### src/rtl/scan_mux.sv
// Channel selector with a manual mode and a round-robin scan mode.
// Outputs are registered one cycle after the select decision.
module scan_mux #(
  parameter int unsigned WIDTH    = 1,
  parameter int unsigned CHANNELS = 4,
  parameter int unsigned DWELL    = 4,
  localparam int unsigned SEL_W   = (CHANNELS > 1) ? $clog2(CHANNELS) : 1
) (
  input  logic                        clk,
  input  logic                        reset,
  input  logic [CHANNELS*WIDTH-1:0]   data_in,
  input  logic [SEL_W-1:0]            sel,
  input  logic                        mode,
  input  logic                        hold,
  output logic [WIDTH-1:0]            out,
  output logic [SEL_W-1:0]            out_ch,
  output logic                        out_valid,
  output logic                        wrap
);

  localparam int unsigned DC_W   = (DWELL > 1) ? $clog2(DWELL) : 1;
  localparam int unsigned LEAVES = 1 << SEL_W;

  typedef enum logic {
    ST_MAN  = 1'b0,
    ST_SCAN = 1'b1
  } state_e;

  state_e            state_q, state_d;
  logic [SEL_W-1:0]  cur_ch_q, cur_ch_d;
  logic [DC_W-1:0]   dcnt_q, dcnt_d;
  logic              wrap_pend_q, wrap_pend_d;
  logic [WIDTH-1:0]  out_q, out_d;
  logic [SEL_W-1:0]  out_ch_q, out_ch_d;
  logic              out_valid_q, out_valid_d;
  logic              wrap_q, wrap_d;

  logic [SEL_W-1:0]  mux_sel;
  logic [WIDTH-1:0]  mux_out;
  logic              scan_active;
  logic [SEL_W-1:0]  scan_ch;
  logic [DC_W-1:0]   scan_dcnt;
  logic              scan_pend;
  logic              sel_in_range;

  // Binary select tree: level 0 is the root, level SEL_W holds the padded channel leaves.
  for (genvar l = 0; l <= SEL_W; l++) begin : g_lvl
    logic [WIDTH-1:0] node [1 << l];
    if (l == SEL_W) begin : g_leaf
      for (genvar k = 0; k < (1 << l); k++) begin : g_k
        if (k < CHANNELS) begin : g_real
          assign node[k] = data_in[k*WIDTH +: WIDTH];
        end else begin : g_pad
          assign node[k] = '0;
        end
      end
    end else begin : g_mux
      for (genvar k = 0; k < (1 << l); k++) begin : g_k
        assign node[k] = mux_sel[SEL_W-1-l] ? g_lvl[l+1].node[2*k+1] : g_lvl[l+1].node[2*k];
      end
    end
  end

  assign mux_out = g_lvl[0].node[0];

  // Entering scan from manual behaves as if the counters were freshly cleared.
  always_comb begin
    scan_active  = (state_q == ST_SCAN);
    scan_ch      = scan_active ? cur_ch_q : '0;
    scan_dcnt    = scan_active ? dcnt_q : '0;
    scan_pend    = scan_active & wrap_pend_q;
    sel_in_range = ({1'b0, sel} < (SEL_W+1)'(CHANNELS));
  end

  always_comb begin
    state_d     = mode ? ST_SCAN : ST_MAN;
    cur_ch_d    = cur_ch_q;
    dcnt_d      = dcnt_q;
    wrap_pend_d = 1'b0;
    mux_sel     = sel;
    out_ch_d    = sel;
    out_valid_d = sel_in_range;
    wrap_d      = 1'b0;

    if (mode) begin
      mux_sel     = scan_ch;
      out_ch_d    = scan_ch;
      out_valid_d = 1'b1;
      wrap_d      = scan_pend;
      cur_ch_d    = scan_ch;
      dcnt_d      = scan_dcnt;
      if (!hold) begin
        if (scan_dcnt == DC_W'(DWELL - 1)) begin
          dcnt_d = '0;
          if (scan_ch == SEL_W'(CHANNELS - 1)) begin
            cur_ch_d    = '0;
            wrap_pend_d = 1'b1;
          end else begin
            cur_ch_d = scan_ch + SEL_W'(1);
          end
        end else begin
          dcnt_d = scan_dcnt + DC_W'(1);
        end
      end
    end

    out_d = mux_out;
  end

  always_ff @(posedge clk) begin
    if (reset) begin
      state_q     <= ST_MAN;
      cur_ch_q    <= '0;
      dcnt_q      <= '0;
      wrap_pend_q <= 1'b0;
      out_q       <= '0;
      out_ch_q    <= '0;
      out_valid_q <= 1'b0;
      wrap_q      <= 1'b0;
    end else begin
      state_q     <= state_d;
      cur_ch_q    <= cur_ch_d;
      dcnt_q      <= dcnt_d;
      wrap_pend_q <= wrap_pend_d;
      out_q       <= out_d;
      out_ch_q    <= out_ch_d;
      out_valid_q <= out_valid_d;
      wrap_q      <= wrap_d;
    end
  end

  assign out       = out_q;
  assign out_ch    = out_ch_q;
  assign out_valid = out_valid_q;
  assign wrap      = wrap_q;

endmodule

### config.mk
export PLATFORM = ihp-sg13g2
export DESIGN_NAME = scan_mux
export DESIGN_NICKNAME = d
export VERILOG_FILES = /design/src/rtl/scan_mux.sv
export SDC_FILE = /design/constraint.sdc
export NUM_CORES = 1
export LEC_CHECK = 0
export BUFFER_PORTS_ARGS = -buffer_cell sg13g2_buf_2
export CORE_AREA = 18 18 81 84
export CTS_BUF_LIST = sg13g2_buf_4 sg13g2_buf_8 sg13g2_buf_16
export CTS_CLUSTER_SIZE = 5
export DETAILED_ROUTE_END_ITERATION = 8
export DIE_AREA = 0 0 99 102
export GPL_TIMING_DRIVEN = 0
export SYNTH_ARGS = -nofsm -noshare
export SYNTH_HDL_FRONTEND = slang
export SYNTH_SLANG_ARGS = --single-unit
### constraint.sdc
create_clock -name clk -period 1.04 [get_ports clk]
set_clock_uncertainty 0.1 [all_clocks]
set_input_delay 0.26 -clock clk [delete_from_list [all_inputs] [get_ports clk]]
set_output_delay 0.26 -clock clk [all_outputs]
set_load 0.1 [all_outputs]
==> results of run 1 <==
==> power breakdown <==
part	internal, µW	switching [µW]	total [µW]
clock network	109	92.5	202
registers	583	4.92	588
logic	25.0	51.1	76.1
total	717	148	866
==> sequential cells by signal (all words and copies together) (netlist names) <==
name	count
wrap_pend_q	1
wrap	1
out_ch	2
out	1
scan_active	1
out_valid	1
dcnt_q	2
cur_ch_q	2
==> cell families after synthesis <==
group	Yosys count
flip-flops	11
multiplexers	1
AND/OR/NAND/NOR	21
AO/OA/AOI/OAI	10
buffers and inverters	7
other	1
==> worst register-to-register path, stage by stage (launching register included) <==
cell      delay [ps]
dfrbpq_2         220
and2_2           110
a21oi_2          100
mux4_1           250
and2_1            80
==> metrics by stage <==
step                      setup TNS [ps]  setup WS (ps)  power (µW)
after floorplan                        0            119         645
after global placement             -13.2          -13.2         668
after detailed placement           -40.8          -31.1         670
after CTS                              0           40.2         871
after global routing                   0           28.7         894
final                                  0           82.0         866
==> layout make-up <==
class | instances | share of cell area
Multi-Input combinational cell | 32 | 0.285
Clock buffer | 3 | 0.0373
Buffer | 1 | 0.00622
Tie cell | 11 | 0.0684
Clock inverter | 1 | 0.00467
Inverter | 6 | 0.0280
Timing Repair Buffer | 14 | 0.107
Sequential cell | 11 | 0.463
==> path summary, 6_finish.rpt <==
path	cells after the start	slack, ps	to
max	4	80	out
min	2	150	dcnt_q[0]
max reg2reg	4	80	out
min reg2reg	2	160	wrap
==> Yosys cell counts (all sizes together) <==
| cell type | n | share of area |
|---|---|---|
| and2 | 4 | 0.042 |
| inv | 6 | 0.036 |
| a21o | 1 | 0.014 |
| nor2b | 1 | 0.0099 |
| buf | 1 | 0.0079 |
| nor4 | 2 | 0.024 |
| nand2b | 1 | 0.0099 |
| nand2 | 4 | 0.032 |
| dfrbpq | 11 | 0.59 |
| nand3b | 1 | 0.014 |
| a221oi | 1 | 0.016 |
| a22oi | 2 | 0.024 |
| o21ai | 1 | 0.0099 |
| tiehi | 1 | 0.0079 |
| a21oi | 5 | 0.055 |
| mux4 | 1 | 0.042 |
| nor3 | 2 | 0.020 |
| or2 | 2 | 0.020 |
| nor2 | 4 | 0.032 |
==> per-layer routing <==
metal | track usage | up-vias | wire length (µm)
Metal1 | - | 227 | -
Metal2 | 0.0569 | 165 | 763
Metal3 | 0.0353 | 2 | 745
Metal4 | 0 | 0 | 3
Metal5 | 0 | - | 0
==> out/qor.csv, run 1 <==
stage,metric,value,unit
status,status,finished clean,
yosys,register area share after synthesis,0.587,
critical_path,"Slowest-stage cell, CP",mux4_1,
yosys,mux contribution to synthesized area,0.0415,
critical_path,CP Launch Type,flop,
yosys,xor/xnor share of the synthesized area,0,
critical_path,worst flop-to-flop path startpoint,scan_active,
detailed_routing,initial DRC count,9,
final_layout,"commonest non-fill, non-tap cell in the layout",buf_2,
detailed_routing,# DRC,0,
floorplanning,core area,4010,µm²
timing,min cycle time layout,958,ps
yosys,Simple-Gate Fraction of Synth Area,0.202,
final_layout,ANT cells,0,
placement,Cells after DPL,75,
global_route,GRT Overall Usage,0.0225,
clock_network,TritonCTS Buffers,3,
floorplanning,Die Height,102,µm
yosys,compound-gate portion of the synthesized area,0.119,
worst_hold_path,Hold Crit Class,input pin to flop,
final_layout,Nets,90,
clock_network,CTS H-tree depth,1,
power,pwr/cell area,742,nW/µm²
global_route,largest net degree at the start of global routing,9,
timing,Max Freq,1040,MHz
detailed_routing,via-per-instance ratio,4.99,
timing,worst relative slew slack,0.913,
detailed_routing,routed vias,394,
clock_network,"Reg clk slew, reported paths",40,ps
detailed_routing,wire length per cell,19.1,µm
yosys,cell area after synthesis,918,µm²
clock_network,Sink Count,11,
timing,RSZ-0062 raised after global routing,false,
worst_hold_path,Hold Crit Start,reset,
final_layout,Final Util,0.291,
final_layout,area delta synth->final,27.1,%
clock_network,post-CTS setup repair buffer count,0,
critical_path,"Req. time, crit path",1000,ps
timing,final setup vio count,0,
yosys,yosys warns,1,
clock_network,clock tree root driver cell,buf_4,
detailed_routing,1st-pass router iterations,2,
critical_path,CP max stage delay,240,ps
global_route,initial antenna violation count,0,
power,P_leak,0.180,µW
timing,post-route clock period utilization,0.921,
final_layout,Fill cells,278,
clock_network,Worst-Skew Late Latency,170,ps
timing,worst slew pin tran,217,ps
yosys,Netlist cell types,21,
global_route,vias in the first global route,411,
power,maximum vdd ir drop,1230,µV
clock_network,TritonCTS clock tree,built,
final_layout,design area,1170,µm²
final_layout,share of layout cells above drive strength 1,0.241,
final_layout,final std cells w/o fill,79,
critical_path,cell family with most CP delay,multiplexers,
floorplanning,DIE AREA,10100,µm²
clock_network,post-CTS sizing,0,
yosys,Syn Area/Cell,18.0,µm²
timing,hold_ws,154,ps
placement,Detail Placement HPWL,1280,µm
timing,Hold Fails Final Rpt,0,
floorplanning,site row count,17,
yosys,register bit total from synthesis,11,
global_route,global route overflow,0,
detailed_routing,Antenna Nets Post-Route,0,
critical_path,Setup CP Type,flop to flop,
critical_path,Crit. Startpoint,scan_active,
detailed_routing,Routed WL,1510,µm
timing,Final Max Tran Viols,0,
placement,GPL Wtd Cong,0.452,
floorplanning,IO Count,15,
floorplanning,Tapcells,0,
placement,number of port buffers,13,
flow_run,# Max-Cap Violations,0,
clock_network,CTS max path bufs,2,
floorplanning,Initial Util,0.229,
critical_path,worst path cell trace,and2_2 > a21oi_2 > mux4_1 > and2_1,
final_layout,multi-input logic area,332,µm²
global_route,first-pass GRT wire length,2550,µm
critical_path,Critical Path Fanout Max,7,
critical_path,CP Buf/Inv Count,0,
critical_path,worst endpoint data arrival time,920,ps
clock_network,Post-CTS Hold Buffers,0,
final_layout,"commonest cells after routing, fill and taps aside","13 x buf_2, 11 x tiehi, 10 x dfrbpq_1, 7 x inv_1",
timing,max-fanout violation count,0,
final_layout,register area,541,µm²
critical_path,Crit. End Element,flop,
yosys,largest family of logic cells by synthesized area,simple AND/OR/NAND/NOR gates,
floorplanning,Die Width,99,µm
yosys,Mapped Cells,51,
placement,Post-Place Cell Area,1120,µm²
(Power assumes the default switching activity.)
==> run 2, diff against run 1 <==
BUFFER_PORTS_ARGS = -buffer_cell sg13g2_buf_1   (was -buffer_cell sg13g2_buf_2)
GPL_TIMING_DRIVEN = not set   (was 0)
clock period = 0.8 ns   (was 1.04 ns; I/O delays follow)
==> run 2 against run 1 <==
Compared with the run above: clock power rose by 28%; largest cell class unchanged; highest routed layer unchanged; final area rose by 20%; the run now ends with setup timing unresolved; critical path depth did not move.
==> out/qor.csv, run 2 (synthesis gave the netlist of run 1 again) <==
stage,metric,value,unit,change
floorplanning,Die Width,99,µm,unchanged
global_route,Metal4 Use GR,0,,unchanged
final_layout,ANT cells,0,,unchanged
timing,min cycle time layout,899,ps,-59.2 ps
clock_network,clock tree root driver cell,buf_4,,
floorplanning,IO Count,15,,unchanged
worst_hold_path,Hold Crit Class,flop to flop,,
critical_path,"Req. time, crit path",760,ps,-240 ps
global_route,Metal2 GRT Util,0.0686,,+0.0118
critical_path,CP Launch Type,flop,,
clock_network,CTS max path bufs,2,,unchanged
timing,Hold Fails Final Rpt,0,,unchanged
detailed_routing,via-per-instance ratio,4.79,,-4.0%
timing,max-fanout violation count,0,,unchanged
timing,"crit path setup slack, layout",-98.8,ps,-181 ps
floorplanning,Die Height,102,µm,unchanged
critical_path,Crit. End Element,flop,,
final_layout,"commonest non-fill, non-tap cell in the layout",buf_1,,
power,total power draw,1150,µW,+33%
global_route,initial antenna violation count,0,,unchanged
clock_network,Worst-Skew Late Latency,170,ps,about the same
floorplanning,DIE AREA,10100,µm²,unchanged
floorplanning,core area,4010,µm²,unchanged
clock_network,"Reg clk slew, reported paths",40,ps,about the same
placement,GPL Wtd Cong,0.436,,-3.6%
flow_run,# Max-Cap Violations,0,,unchanged
placement,Detail Placement HPWL,1320,µm,+3.2%
final_layout,area delta synth->final,53.0,%,
clock_network,Sink Count,11,,unchanged
critical_path,Setup CP Type,flop to flop,,
global_route,GR peak layer,Metal2,,
detailed_routing,1st-pass router iterations,4,,+2
critical_path,worst endpoint data arrival time,860,ps,-60 ps
timing,final setup vio count,5,,+5
global_route,GRT Overall Usage,0.0240,,+0.00146
floorplanning,Tapcells,0,,unchanged
final_layout,share of layout cells above drive strength 1,0.212,,-0.0284
placement,pre-CTS setup slack,-181,ps,-150 ps
global_route,first-pass GRT wire length,2620,µm,+2.8%
timing,RSZ-0062 raised after global routing,true,,
power,P_leak,0.169,µW,-6.1%
timing,worst slew pin tran,157,ps,-60.5 ps
timing,Max Freq,1110,MHz,+6.6%
status,status,"complete, but fails checks",,
timing,post-route clock period utilization,1.12,,+0.202
final_layout,Nets,110,,+22%
global_route,Metal3 usage,0.0312,,-0.00409
floorplanning,site row count,17,,unchanged
timing,Final Max Tran Viols,0,,unchanged
detailed_routing,wire length per cell,16.9,µm,-12%
clock_network,CTS H-tree depth,1,,unchanged
final_layout,"commonest cells after routing, fill and taps aside","27 x buf_1, 11 x tiehi, 7 x dfrbpq_1, 6 x inv_1, 5 x buf_8",,
global_route,vias in the first global route,428,,+4.1%
placement,number of port buffers,14,,+1
detailed_routing,# DRC,0,,unchanged
power,pwr/cell area,822,nW/µm²,+11%
critical_path,Critical Path Fanout Max,4,,-3
clock_network,TritonCTS Buffers,3,,unchanged
floorplanning,Initial Util,0.229,,unchanged
global_route,largest net degree at the start of global routing,9,,unchanged
detailed_routing,Routed WL,1670,µm,+11%
power,maximum vdd ir drop,2760,µV,+120%
timing,worst relative slew slack,0.937,,+0.0241
detailed_routing,routed vias,474,,+20%
clock_network,TritonCTS clock tree,built,,
detailed_routing,initial DRC count,33,,+24
status,violated checks,setup timing,,
detailed_routing,Antenna Nets Post-Route,0,,unchanged
global_route,global route overflow,0,,unchanged
==> run 2: changes by cell type in the layout (fill, tap and decap cells not counted), moves of 3 or more <==
cell / previous run / this run
buf_1: 2 / 27
buf_2: 13 / 3
buf_8: 0 / 5
dfrbpq_1: 10 / 7
dfrbpq_2: 1 / 4
==> run 2: final cells by class <==
type	instances	area, µm²
Clock buffer	3	43.5
Clock inverter	1	5.44
Fill cell	267	2610
Inverter	6	34.5
Multi-Input combinational cell	32	354
Sequential cell	11	546
Tie cell	11	79.8
Timing Repair Buffer	35	341
==> run 2: timing repair <==
item	CTS	global route
pin swaps	1	2
setup endpoints to repair	5	10
setup buffers	2	4
resized for setup	2	6
hold buffers	0	0
==> run 2: layer usage <==
metal	wire length, µm	vias up
Metal1	-	266
Metal2	1060	197
Metal3	574	11
Metal4	45	0
Metal5	0	-
==> run 2: path summary, 6_finish.rpt <==
path / startpoint / end / slack [ps] / cells after the start
worst min register to register: wrap_pend_q / wrap / 160 / 2
worst max-delay path: scan_active / out / -100 / 4
worst max register to register: scan_active / out / -100 / 4
worst min-delay path: wrap_pend_q / wrap / 160 / 2
==> run 2: power by group <==
group          internal (µW)  switching [µW]
registers                762            6.24
logic                   54.0            74.0
clock network            142             117
==> run 2: through the flow <==
stage | setup TNS [ps] | utilization | cells | hold slack, ps | area [µm²]
global placement | -910 | 0.321 | 90 | 151 | 1290
global route | -706 | 0.350 | 99 | 174 | 1400
floorplan | -91.7 | - | 61 | 143 | 992
CTS | -263 | 0.340 | 96 | 166 | 1360
finish | -264 | 0.350 | 99 | 162 | 1400
detailed placement | -951 | 0.321 | 90 | 153 | 1290
==> run 2: worst max-delay path: stages (launching register included) <==
cell and delay [ps]:
dfrbpq_2 200, and2_2 100, a21oi_2 90, mux4_1 240
and2_1 70
